===== config.mk =====
export PLATFORM = ihp-sg13g2
export DESIGN_NAME = wb_evict_buffer
export DESIGN_NICKNAME = d
export VERILOG_FILES = /design/src/rtl/wb_evict_buffer.sv
export SDC_FILE = /design/constraint.sdc
export NUM_CORES = 1
export LEC_CHECK = 0
export ABC_CLOCK_PERIOD_IN_PS = 6450
export BUFFER_PORTS_ARGS = -buffer_cell sg13g2_buf_2
export CAP_MARGIN = 30
export CORE_AREA = 22 22 259 356
export CTS_CLUSTER_DIAMETER = 150
export DETAILED_ROUTE_END_ITERATION = 6
export DIE_AREA = 0 0 281 378
export PLACE_DENSITY = 0.67
export SLEW_MARGIN = 20
export SYNTH_ARGS = -nofsm -noshare
export SYNTH_HDL_FRONTEND = slang
export SYNTH_SLANG_ARGS = --single-unit

===== constraint.sdc =====
create_clock -name clk -period 6.45 [get_ports clk]
set_input_delay 0.9675 -clock clk [delete_from_list [all_inputs] [get_ports clk]]
set_output_delay 0.9675 -clock clk [all_outputs]
set_load 0.02 [all_outputs]

===== src/rtl/wb_evict_buffer.sv =====
// Write-back eviction buffer: queues dirty victims, coalesces repeat addresses,
// drains through a req/ack handshake and serves miss-path lookups from queued data.
module wb_evict_buffer #(
    parameter int ADDR_W = 32,
    parameter int DATA_W = 32,
    parameter int DEPTH  = 4
) (
    input  logic                     clk,
    input  logic                     reset,
    input  logic                     evict_valid,
    input  logic [ADDR_W-1:0]        evict_addr,
    input  logic [DATA_W-1:0]        evict_data,
    output logic                     evict_ready,
    input  logic [ADDR_W-1:0]        lookup_addr,
    output logic                     lookup_hit,
    output logic [DATA_W-1:0]        lookup_data,
    output logic                     mem_req,
    output logic [ADDR_W-1:0]        mem_addr,
    output logic [DATA_W-1:0]        mem_wdata,
    input  logic                     mem_ack,
    output logic [$clog2(DEPTH):0]   count,
    output logic                     full,
    output logic                     empty
);
    localparam int PW = $clog2(DEPTH);
    localparam int CW = PW + 1;

    typedef enum logic {IDLE, REQ} state_t;

    state_t              state_reg, state_next;
    logic [PW-1:0]       head_reg, tail_reg;
    logic [CW-1:0]       count_reg;
    logic [DEPTH-1:0]    valid_reg;
    logic [ADDR_W-1:0]   addr_mem [DEPTH];
    logic [DATA_W-1:0]   data_mem [DEPTH];

    logic [DEPTH-1:0]    lk_match, co_match;
    logic                co_hit;
    logic [PW-1:0]       co_idx, scan_idx;
    logic                accept, alloc, pop;

    assign full        = (count_reg == CW'(DEPTH));
    assign empty       = (count_reg == '0);
    assign count       = count_reg;
    assign evict_ready = !full;
    assign mem_req     = (state_reg == REQ);
    assign mem_addr    = empty ? '0 : addr_mem[head_reg];
    assign mem_wdata   = empty ? '0 : data_mem[head_reg];

    assign accept = evict_valid && evict_ready;
    assign alloc  = accept && !co_hit;
    assign pop    = (state_reg == REQ) && mem_ack;

    // The head is frozen while presented to memory, so it is never a coalesce target in REQ.
    genvar gi;
    generate
        for (gi = 0; gi < DEPTH; gi++) begin : g_match
            assign lk_match[gi] = valid_reg[gi] && (addr_mem[gi] == lookup_addr);
            assign co_match[gi] = valid_reg[gi] && (addr_mem[gi] == evict_addr)
                                  && !((state_reg == REQ) && (head_reg == PW'(gi)));
        end
    endgenerate

    always_comb begin
        co_hit = 1'b0;
        co_idx = '0;
        for (int i = 0; i < DEPTH; i++) begin
            if (co_match[i]) begin
                co_hit = 1'b1;
                co_idx = PW'(i);
            end
        end
    end

    // Scan oldest to newest so the entry closest to tail wins on duplicates.
    always_comb begin
        lookup_hit  = 1'b0;
        lookup_data = '0;
        scan_idx    = '0;
        for (int i = 0; i < DEPTH; i++) begin
            scan_idx = head_reg + PW'(i);
            if (lk_match[scan_idx]) begin
                lookup_hit  = 1'b1;
                lookup_data = data_mem[scan_idx];
            end
        end
    end

    always_comb begin
        state_next = state_reg;
        case (state_reg)
            IDLE:    if (!empty) state_next = REQ;
            REQ:     if (mem_ack) state_next = IDLE;
            default: state_next = IDLE;
        endcase
    end

    always_ff @(posedge clk or posedge reset) begin
        if (reset) begin
            state_reg <= IDLE;
            head_reg  <= '0;
            tail_reg  <= '0;
            count_reg <= '0;
            valid_reg <= '0;
            for (int i = 0; i < DEPTH; i++) begin
                addr_mem[i] <= '0;
                data_mem[i] <= '0;
            end
        end else begin
            state_reg <= state_next;
            if (pop) begin
                valid_reg[head_reg] <= 1'b0;
                head_reg            <= head_reg + PW'(1);
            end
            if (alloc) begin
                addr_mem[tail_reg]  <= evict_addr;
                data_mem[tail_reg]  <= evict_data;
                valid_reg[tail_reg] <= 1'b1;
                tail_reg            <= tail_reg + PW'(1);
            end else if (accept) begin
                data_mem[co_idx] <= evict_data;
            end
            case ({alloc, pop})
                2'b10:   count_reg <= count_reg + CW'(1);
                2'b01:   count_reg <= count_reg - CW'(1);
                default: count_reg <= count_reg;
            endcase
        end
    end
endmodule

After elaboration in Yosys (flattened, before gate mapping)
Cells that the tools add are included.
- input bits: 100
- output and inout bits: 104
- logic and storage cells: 150
- flip-flop bits (word level): 268
- magnitude comparators: 15
- $add $sub $neg: 6
- reductions and logical operators: 33
- bitwise gates (word level): 10
- equal/unequal tests: 14
- muxes and demuxes: 59
- operators by type and width (kind ; count):
    two-way mux 32 bit ; 18
    bitwise mux 128 bit ; 3
    binary-select mux 32 bit (select 2 bit) ; 5
    == test 32 bit ; 8
    two-way mux 128 bit ; 2
    demux 32 bit (select 2 bit) ; 2
    logical AND 1 bit ; 23
    >= comparator 3 bit, second input constant ; 6
    NOT 2 -> 3 bit ; 6
    two-way mux 1 bit ; 17
    less-than comparator 2 x 3 -> 1 bit, second input constant ; 5
    binary-select mux 1 bit (select 2 bit) ; 4
    two-way mux 4 bit ; 2
    == test 2 bit, second input constant ; 3
    logical NOT 1 bit ; 6
    less-than comparator 3 x 1 -> 1 bit, second input constant ; 2
    one-hot mux 3 bit (2 select lines) ; 1
    adder 2 x 1 -> 2 bit, second input constant ; 2
    adder 2 bit, second input constant ; 2
    bitwise AND 4 bit ; 1
    demux 1 bit (select 2 bit) ; 2
    == test 2 x 1 -> 1 bit, second input constant ; 2
    >= comparator 2 x 1 -> 1 bit, second input constant ; 2
    two-way mux 2 bit ; 2
    10 further kinds ; 11

Depth between registers and ports, before layout
Gate-level depths: netlist of the first run.
- word-level depth: 15
- depth in mapped cells: 14
- gate-level depth less buffers: 8

Worst setup path after synthesis of the first run
OpenSTA, ideal clock, no wires.
- path kind: in2out
- from: in lookup_addr[23]
- to: out lookup_data[30]
- data arrival time: 2490 ps
- stages on the path: 12
- slack: 2993 ps
- path buffers: 4
- data required time: 5483 ps
- path through: buf_4 xor2_1 or4_1 or4_1 buf_4 or3_1 buf_4 nor2_2 mux4_1 buf_8 nand2_1 a221oi_1
- word-level cells in the longest chain between the ends: 8
- elaborated cells on any way between the ends: 20
- those cells by class: 4 x eq/ne; 12 x mux; 4 x reduce/logical
- RTL lines (element ; line ; text):
    start, declared ; 14 ; input logic [ADDR_W-1:0] lookup_addr,
    == test 32 bit ; 58 ; assign lk_match[gi] = valid_reg[gi] && (addr_mem[gi] == lookup_addr);
    logical AND 1 bit ; 58 ;
    binary-select mux 1 bit (select 2 bit) ; 82 ; if (lk_match[scan_idx]) begin
    two-way mux 1 bit (not written as such) ; 82 ;
    two-way mux 32 bit (3 in a row) ; 82 ;
    two-way mux 32 bit * ; 82 ;
    end, declared ; 16 ; output logic [DATA_W-1:0] lookup_data,
Every way passes the cells marked *; elsewhere a longest branch is shown, timed or not. The select of a mux whose other input is x is not followed.

Final worst setup path of the first run
- from: in lookup_addr[6]
- to: out lookup_data[18]
The elaborated chain is that of the path after synthesis.

==> run_results.csv, run 1 <==
group,metric,value,unit
sta,maxSlewHeadroom,75.2,%
die,core,78700,sq um
job,maxCapViolations,0,
setup_path,cp.arrival,3.39,ns
sta,max_freq,229,MHz
place,portBuffers,203,
drt,drc_errors,0,
die,die_h,378,um
sta,clock-skew-final,0.0126,ns
setup_path,crit_path_max_fanout,8,
pwr,switchingPower,3.46,mW
logic_synthesis,syn_nets,2232,
pwr,clkPwrFrac,16.5,%
logic_synthesis,synthCells,2132,
global_route,grt_max_degree,9,
pwr,power.static_leakage,2790,nW
pwr,p_int,6.54,mW
global_route,metal3_usage,16.9,%
clocking,htree_levels,3,
die,rows,88,
setup_path,cp-end-kind,"primary output",
global_route,grt_pass1_wl,135,mm
sta,fin_crit,4.36,ns
drt,via_count,16900,
worst_hold_path,hold_path.class,"reg -> reg",
global_route,antenna_found_initial,0,
cells_and_area,drive_gt1_share,13.5,%
drt,first_pass_iters,6,
clocking,cts_root_buffer,"buf_16",
sta,slew_viol_final,0,
cells_and_area,syn_to_final_growth,2.44,%
logic_synthesis,syn-cell-area,37200,sq um
logic_synthesis,yosysTopAreaCell,"dfrbpq_1",
drt,ant_nets,0,
sta,rsz0062_at_grt,"false",
cells_and_area,postLayoutCoreUtil,48.4,%
clocking,cts_max_path_buffers,3,
setup_path,ff2ff_setup_slack,3.16,ns
global_route,metal2_usage,27.8,%
logic_synthesis,synth_cell_types,38,
global_route,grt_usage,11.3,%
clocking,cts.sinks,268,
pwr,p_comb_share,42.1,%
setup_path,crit_required,5.48,ns
logic_synthesis,ys.warnings.count,1,
logic_synthesis,yosysSeqAreaShare,35.3,%
clocking,cts_buffers,43,
drt,first_iter_violations,1411,
drt,wl_per_cell,41.8,um
global_route,metal4_usage,1.96,%
die,fp.dieW,281,um
place,hpwl,76.5,mm
logic_synthesis,synth_area_per_cell,17.4,sq um
clocking,clk_pin_slew_worst_paths,0.02,ns
clocking,cts_setup_buffers,0,
pwr,switching_share,34.6,%
logic_synthesis,yosysTopAreaCellShare,35.3,%
die,num_tap_cells,0,
sta,drv_fanout,0,
logic_synthesis,ys_ff_latch,268,
global_route,top_usage_layer,"Metal2",
logic_synthesis,synth-main-ff-cell,"dfrbpq_1",
die,dieArea,106000,sq um
die,pin_count,204,
sta,tns,0,ns
sta,hold_violations,0,
sta,worst_pin_slew,0.622,ns
cells_and_area,fin_nets,2347,
drt,via_per_inst,7.52,
pwr,p_per_area,263,nW/um^2
clocking,insertion_delay,0.28,ns
global_route,gr-total-overflow,0,
sta,timing.final.crit_share,67.6,%
place,place.gp.congestion,0.645,
cells_and_area,antenna_cells,0,
pwr,seqPwrFrac,41.5,%
logic_synthesis,synth_area_leaders,"dfrbpq_1 35%, mux2_1 13%, xnor2_1 5.0%",
clocking,ctsHoldBuffers,0,
global_route,grt_pass1_vias,16600,
drt,drt-total-wl,94.1,mm
setup_path,start_kind,"primary input",
setup_path,path_class,"in -> out",
run_status,outcome,"finished clean",
pwr,peakVddDrop,0.00491,V
sta,finalSetupViolations,0,
die,start_util,47.2,%
clocking,cts_resized,0,
clocking,tritoncts,"done",
==> synthesized netlist by cell type (all sizes together) (44+ instances only) <==
master	count
a21oi	186
nand3	44
nor4	56
nand4	54
nor2b	70
buf	344
a21o	45
mux2	274
dfrbpq	268
nand2	87
xnor2	128
and2	157
xor2	125
nor2	66
==> stage by stage <==
step                      hold WS (ns)  area [sq um]  total power [mW]  instances  setup WS [ns]
final                            0.307         38100              10.0       2252           2.09
after detailed placement         0.307         35900              8.27       2202           2.18
after global placement           0.298         35900              8.21       2202           2.23
after floorplan                  0.289         37200              7.28       2132          0.749
after CTS                        0.314         38100              9.95       2252           2.18
after global routing             0.326         38100              10.4       2252           1.95
==> path summary, 6_finish.rpt <==
check | from | end | depth (start not counted)
min | count[2] | count[2] | 1
max reg2reg | head_reg[1] | addr_mem[74] | 14
min in group asynchronous | reset | data_mem[69] | 2
max | lookup_addr[6] | lookup_data[18] | 13
max in group asynchronous | reset | addr_mem[24] | 7
min reg2reg | count[2] | count[2] | 1
==> area by class of cell <==
type                            count  area, sq um
Clock buffer                       49         2220
Clock inverter                      1         10.9
Fill cell                        4487        40600
Inverter                           12         65.3
Multi-Input combinational cell   1508        19300
Sequential cell                   268        13100
Timing Repair Buffer              414         3370
==> cells in the final DEF (no fill, tap or decap), types with 49 or more instances in the layout <==
master	n
buf_2	203
and2_1	157
buf_1	211
xor2_1	125
xnor2_1	128
nor2b_1	70
nor2_1	62
a21oi_1	185
nand2_1	55
dfrbpq_1	268
nand4_1	54
buf_16	49
mux2_1	274
==> logic make-up (layout without fill, tap and decap cells) <==
group           Yosys count  in the layout  share of synthesized area, %
flops                   268            268                          35.3
mux                     309            309                          17.0
simple gates            619            619                          15.9
buf+inv                 356            476                          12.8
xor+xnor                253            253                          9.88
compound gates          327            327                          9.12
==> worst max-delay path, cell delays in order <==
cell	delay, ns
buf_2	0.10
xnor2_1	0.14
nand3_1	0.15
nor4_2	0.20
nand4_1	0.39
o21ai_1	0.26
buf_1	0.23
buf_1	0.20
buf_1	0.19
buf_1	0.20
a221oi_1	0.11
a22oi_1	0.13
buf_2	0.13
==> power by group through the flow <==
stage	Combinational, mW	Clock, mW	Sequential (mW)
2_1_floorplan	3.63	0	3.65
3_3_place_gp	4.08	0	4.12
3_5_place_dp	4.13	0	4.15
4_1_cts	4.16	1.65	4.14
5_1_grt	4.51	1.71	4.22
6_report	4.21	1.65	4.15
==> routing by layer <==
layer	up-vias	routed length (um)
Metal1	7761	-
Metal2	8109	44600
Metal3	1007	39800
Metal4	47	9520
Metal5	-	207
Power figures use the tool's default switching activity.
==> run 2: changes to the inputs <==
Settings changed: ABC_CLOCK_PERIOD_IN_PS 6450 to 3540, PLACE_DENSITY 0.67 to 0.69.
Clock period 6.45 ns to 3.54 ns, I/O delays scaled along.
==> run 2 against run 1 <==
Effect of this change: die area stayed put; critical path depth is 2 lower; utilization is 0.27 points higher; non-clock buffer count is 16 higher; sequential power is 82% higher; power is 82% higher; cell area is 0.55% higher; register-to-register slack worse by 2.4 ns; clock power is 82% higher; count of clock-buffer cells in the layout stayed put; via count is 0.63% higher; critical path type unchanged; largest power group unchanged.
==> run_results.csv, run 2 (synthesized netlist as in run 1, its figures left out) <==
group,metric,value,unit
drt,drc_errors,0,
global_route,gr-total-overflow,0,
drt,first_iter_violations,1233,
sta,max_freq,306,MHz
setup_path,crit_required,3.01,ns
global_route,grt_pass1_wl,135,mm
drt,wl_per_cell,41.1,um
global_route,grt_pass1_vias,16700,
drt,via_count,17000,
drt,drt-total-wl,93.1,mm
place,place.gp.congestion,0.623,
place,portBuffers,203,
sta,rsz0062_at_grt,"false",
place,post-place-cells,2218,
pwr,p_per_area,476,nW/um^2
worst_hold_path,hold_path_depth,1,
drt,via_per_inst,7.51,
setup_path,start_kind,"primary input",
cells_and_area,antenna_cells,0,
die,rows,88,
global_route,antenna_found_initial,1,
place,hpwl,75.9,mm
setup_path,crit_path_max_fanout,8,
pwr,p_comb_share,42.0,%
clocking,cts_buffers,43,
run_status,outcome,"finished clean",
drt,ant_nets,0,
setup_path,path_class,"in -> out",
cells_and_area,syn_to_final_growth,3.00,%
pwr,p_total,18.2,mW
cells_and_area,layout_commonest_cell,"mux2_1",
clocking,cts_setup_buffers,0,
clocking,cts_resized,0,
sta,hold-worst-slack,0.326,ns
place,dpl_cell_area,36100,sq um
global_route,grt_usage,11.3,%
setup_path,reg2reg_depth,10,
cells_and_area,fin_area,38300,sq um
cells_and_area,fill_cells,4490,
pwr,seqPwrFrac,41.5,%
sta,tns,0,ns
drt,metal3WireLength,40.2,mm
clocking,insertion_delay,0.27,ns
clocking,cts_root_buffer,"buf_16",
clocking,tritoncts,"done",
drt,wl_metal4,9.84,mm
cells_and_area,instances_no_fill,2268,
clocking,cts_max_path_buffers,3,
sta,clock-skew-final,0.00715,ns
sta,drv_fanout,0,
die,die_h,378,um
pwr,p_int,11.9,mW
setup_path,cp.arrival,2.74,ns
pwr,peakVddDrop,0.00729,V
clocking,cts.sinks,268,
cells_and_area,fin_nets,2363,
drt,first_pass_iters,4,
setup_path,cp-end-kind,"primary output",
die,num_tap_cells,0,
global_route,grt_max_degree,9,
sta,timing.final.crit_share,92.3,%
clocking,clk_pin_slew_worst_paths,0.02,ns
sta,slew_viol_final,0,
die,dieArea,106000,sq um
worst_hold_path,hold_path.class,"reg -> reg",
drt,drt-metal2-wl,42.9,mm
die,pin_count,204,
die,fp.dieW,281,um
sta,fin_crit,3.27,ns
sta,finalSetupViolations,0,
clocking,htree_levels,3,
cells_and_area,drive_gt1_share,14.2,%
sta,hold_violations,0,
cells_and_area,layout_common_cells,"274 x mux2_1, 268 x dfrbpq_1, 214 x buf_2, 210 x buf_1, 185 x a21oi_1",
pwr,switchingPower,6.28,mW
pwr,power.static_leakage,2770,nW
clocking,ctsHoldBuffers,0,
job,maxCapViolations,0,
sta,maxSlewHeadroom,77.4,%
pwr,switching_share,34.4,%
die,core,78700,sq um
pwr,clkPwrFrac,16.5,%
die,start_util,47.2,%
sta,worst_pin_slew,0.568,ns
## run 2: cell type report
| type | instances | area [sq um] | area share [%] |
|---|---|---|---|
| clock buffers | 49 | 2220 | 5.80 |
| clock inverters | 1 | 10.9 | 0.0284 |
| inverters | 12 | 67.1 | 0.175 |
| multi-input cells | 1508 | 19300 | 50.4 |
| flip-flops and latches | 268 | 13100 | 34.3 |
| repair buffers | 430 | 3580 | 9.35 |
## run 2: through the flow
step	util (%)	worst slack, ns
6_report	48.7	0.273
5_1_grt	48.7	0.162
4_1_cts	48.7	0.336
3_5_place_dp	45.8	0.345
3_3_place_gp	45.8	0.400
2_1_floorplan	-	0.512
## run 2: path summary, 6_finish.rpt
path                                 startpoint              to  slack [ns]
worst min-delay path               data_mem[54]    data_mem[54]        0.33
max in group asynchronous                 reset    addr_mem[24]        1.89
min in group asynchronous                 reset    addr_mem[33]        0.67
worst min register to register     data_mem[54]    data_mem[54]        0.33
worst max register to register     addr_mem[21]    addr_mem[74]        0.75
worst max-delay path            lookup_addr[29]  lookup_data[4]        0.27
## run 2: power groups by stage
stage                     Clock, mW  Combinational, mW  Sequential (mW)
final                          3.00               7.66             7.56
after CTS                      3.00               7.58             7.53
after global routing           3.12               8.21             7.68
after global placement            0               7.44             7.51
after detailed placement          0               7.52             7.55
after floorplan                   0               6.61             6.61
## run 2: per-layer routing
metal	global-route usage [%]	vias up	part of all wire, %
Metal2	27.4	8185	46
Metal3	17.0	1003	43
Metal1	-	7807	-
Metal4	1.99	36	11
Metal5	0	-	0.19
## run 2: worst max-delay path, stage by stage
cell and delay [ns]:
buf_2 0.10, xor2_1 0.14, nor4_1 0.26, nand4_1 0.27, or3_1 0.28, nor2_1 0.08, mux4_1 0.36, buf_1 0.37
nand2_2 0.09, a22oi_1 0.11, buf_2 0.14
==> run 3: changes to the inputs <==
Settings changed: GPL_TIMING_DRIVEN from default to 0.
==> run 3 against run 2 <==
Effect of this change: cell count grew 9.6%; sequential cell count is the same; global-route usage grew 2.1 points; die area is the same; clock skew grew 0.0042 ns; register-to-register slack gained 0.23 ns; clock power is essentially flat; largest cell class unchanged; via count grew 9.2%.
==> run_results.csv, run 3 (synthesized netlist as in run 1, its figures left out) <==
group,metric,value,unit
global_route,grt_pass1_wl,155,mm
cells_and_area,syn_to_final_growth,12.6,%
clocking,htree_levels,3,
drt,drt-total-wl,112,mm
cells_and_area,fin_nets,2581,
die,start_util,47.2,%
sta,fin_ws,0.124,ns
die,fp.dieW,281,um
drt,via_per_inst,7.48,
worst_hold_path,hold_path_end,"count[2]",
global_route,grt_pass1_vias,18100,
sta,fin_crit,3.42,ns
clocking,cts_buffers,43,
sta,hold_violations,0,
setup_path,cp.arrival,2.88,ns
die,pin_count,204,
run_status,outcome,"finished clean",
setup_path,critical_path_buf_inv_count,6,
drt,drc_errors,0,
place,place.gp.congestion,0.659,
die,dieArea,106000,sq um
setup_path,timing.rr.end,"data_mem[82]",
global_route,gr-total-overflow,0,
drt,wl_per_cell,44.9,um
sta,finalSetupViolations,0,
cells_and_area,ff_latch_area,13100,sq um
drt,first_iter_violations,2032,
sta,max_freq,293,MHz
drt,via_count,18600,
job,maxCapViolations,0,
setup_path,critical_path.slowest_cell,"nand4_1",
die,rows,88,
drt,ant_nets,0,
setup_path,start_kind,"primary input",
worst_hold_path,hold_path_depth,1,
clocking,cts_setup_buffers,0,
sta,slew_viol_final,0,
sta,rsz0062_at_grt,"false",
setup_path,crit_start,"lookup_addr[31]",
worst_hold_path,min_from,"count[2]",
setup_path,ff2ff_setup_slack,0.98,ns
setup_path,cp-end-kind,"primary output",
die,num_tap_cells,0,
sta,worst_pin_slew,0.524,ns
place,dp_slack,0.252,ns
pwr,p_per_area,469,nW/um^2
clocking,insertion_delay,0.28,ns
setup_path,path_class,"in -> out",
clocking,cts_root_buffer,"buf_16",
die,core,78700,sq um
setup_path,crit_chain,"buf_4, xor2_1, nor4_1, nand4_1, nor3_2, a21o_2, buf_8, buf_1, buf_8, buf_1, a21oi_1, nand2_1, a22oi_1, buf_2",
sta,timing.final.crit_share,96.5,%
cells_and_area,drive_gt1_share,20.8,%
clocking,clk_pin_slew_worst_paths,0.02,ns
pwr,power.static_leakage,2630,nW
die,die_h,378,um
cells_and_area,layout_common_cells,"274 x mux2_1, 268 x dfrbpq_1, 250 x buf_2, 234 x buf_1, 185 x a21oi_1",
place,portBuffers,139,
place,hpwl,92.4,mm
sta,clock-skew-final,0.0114,ns
cells_and_area,layout_commonest_cell,"mux2_1",
cells_and_area,multi_input_area,19300,sq um
clocking,cts_max_path_buffers,3,
global_route,grt_max_degree,9,
setup_path,crit_required,3.01,ns
global_route,grt_usage,13.4,%
setup_path,reg2reg_depth,15,
drt,first_pass_iters,6,
clocking,tritoncts,"done",
setup_path,cp_slowest_stage_delay,0.33,ns
sta,drv_fanout,0,
setup_path,crit_family,"buffers and inverters",
global_route,antenna_found_initial,0,
cells_and_area,instances_no_fill,2486,
pwr,peakVddDrop,0.0115,V
cells_and_area,antenna_cells,0,
sta,maxSlewHeadroom,79.1,%
setup_path,crit_path_max_fanout,8,
worst_hold_path,hold_path.class,"reg -> reg",
clocking,cts.sinks,268,
place,post-place-cells,2436,
cells_and_area,fill_cells,4263,
setup_path,r2r-start,"addr_mem[37]",
==> run 3: cell types whose count changed in the layout (fill, tap and decap cells not counted) <==
cell,before,now
buf_2,214,250
buf_8,3,59
buf_4,3,96
buf_1,210,234
buf_16,49,58
==> run 3: stage by stage <==
stage          area (sq um)  power (mW)  hold slack, ns  utilization [%]  setup TNS [ns]
2_1_floorplan         37200        13.2           0.289                -               0
3_3_place_gp          38400        15.9           0.294             48.8         -110.73
3_5_place_dp          39600        16.4           0.305             50.4               0
4_1_cts               41900        19.4           0.313             53.2               0
5_1_grt               41900        20.4           0.340             53.2               0
6_report              41900        19.6           0.309             53.2               0
==> run 3: metal layers <==
| metal | wire [um] | share of wire [%] | track usage, % | up-vias |
|---|---|---|---|---|
| Metal1 | - | - | - | 8249 |
| Metal5 | 754 | 0.68 | 0.0992 | - |
| Metal2 | 49200 | 44 | 32.4 | 8803 |
| Metal4 | 15900 | 14 | 3.39 | 96 |
| Metal3 | 45800 | 41 | 19.4 | 1447 |
==> run 3: where the power goes <==
| group | total, mW | internal (mW) | switching (mW) |
|---|---|---|---|
| clock network | 3.02 | 2.01 | 1.00 |
| registers | 6.74 | 6.21 | 0.536 |
| logic | 9.87 | 4.47 | 5.40 |
| total | 19.6 | 12.7 | 6.94 |
==> run 3: worst max path at each step <==
stage	slack (ns)	end	depth (start not counted)
2_1_floorplan	0.51	addr_mem[0]	1
3_3_place_gp	-0.63	data_mem[20]	2
3_5_place_dp	0.25	lookup_data[27]	14
4_1_cts	0.02	mem_addr[20]	13
5_1_grt	0.03	mem_addr[20]	13
6_report	0.12	lookup_data[27]	14
==> run 3: area by class of cell <==
class                      instances  share of cell area, %
inverter                          12                  0.160
timing repair buffer             304                   5.87
clock buffer                      49                   5.31
multi-input combinational       1508                   46.1
clock inverter                     1                 0.0260
buffer                           344                   11.2
sequential                       268                   31.3
==> run 3: timing repair <==
| action | CTS | global route |
|---|---|---|
| endpoints found under the setup margin | 0 | 14 |
| resized for setup | 0 | 1 |
| hold buffers | 0 | 0 |
==> run 3: worst register-to-register path, stage by stage (launching register included) <==
cell	delay [ns]
dfrbpq_1	0.17
buf_4	0.10
xnor2_1	0.24
nand4_1	0.23
nor4_2	0.19
nand4_1	0.26
buf_2	0.17
nand4_1	0.06
buf_2	0.11
nor2_2	0.04
buf_4	0.10
or2_1	0.13
buf_8	0.10
buf_16	0.08
buf_1	0.25
mux2_1	0.20
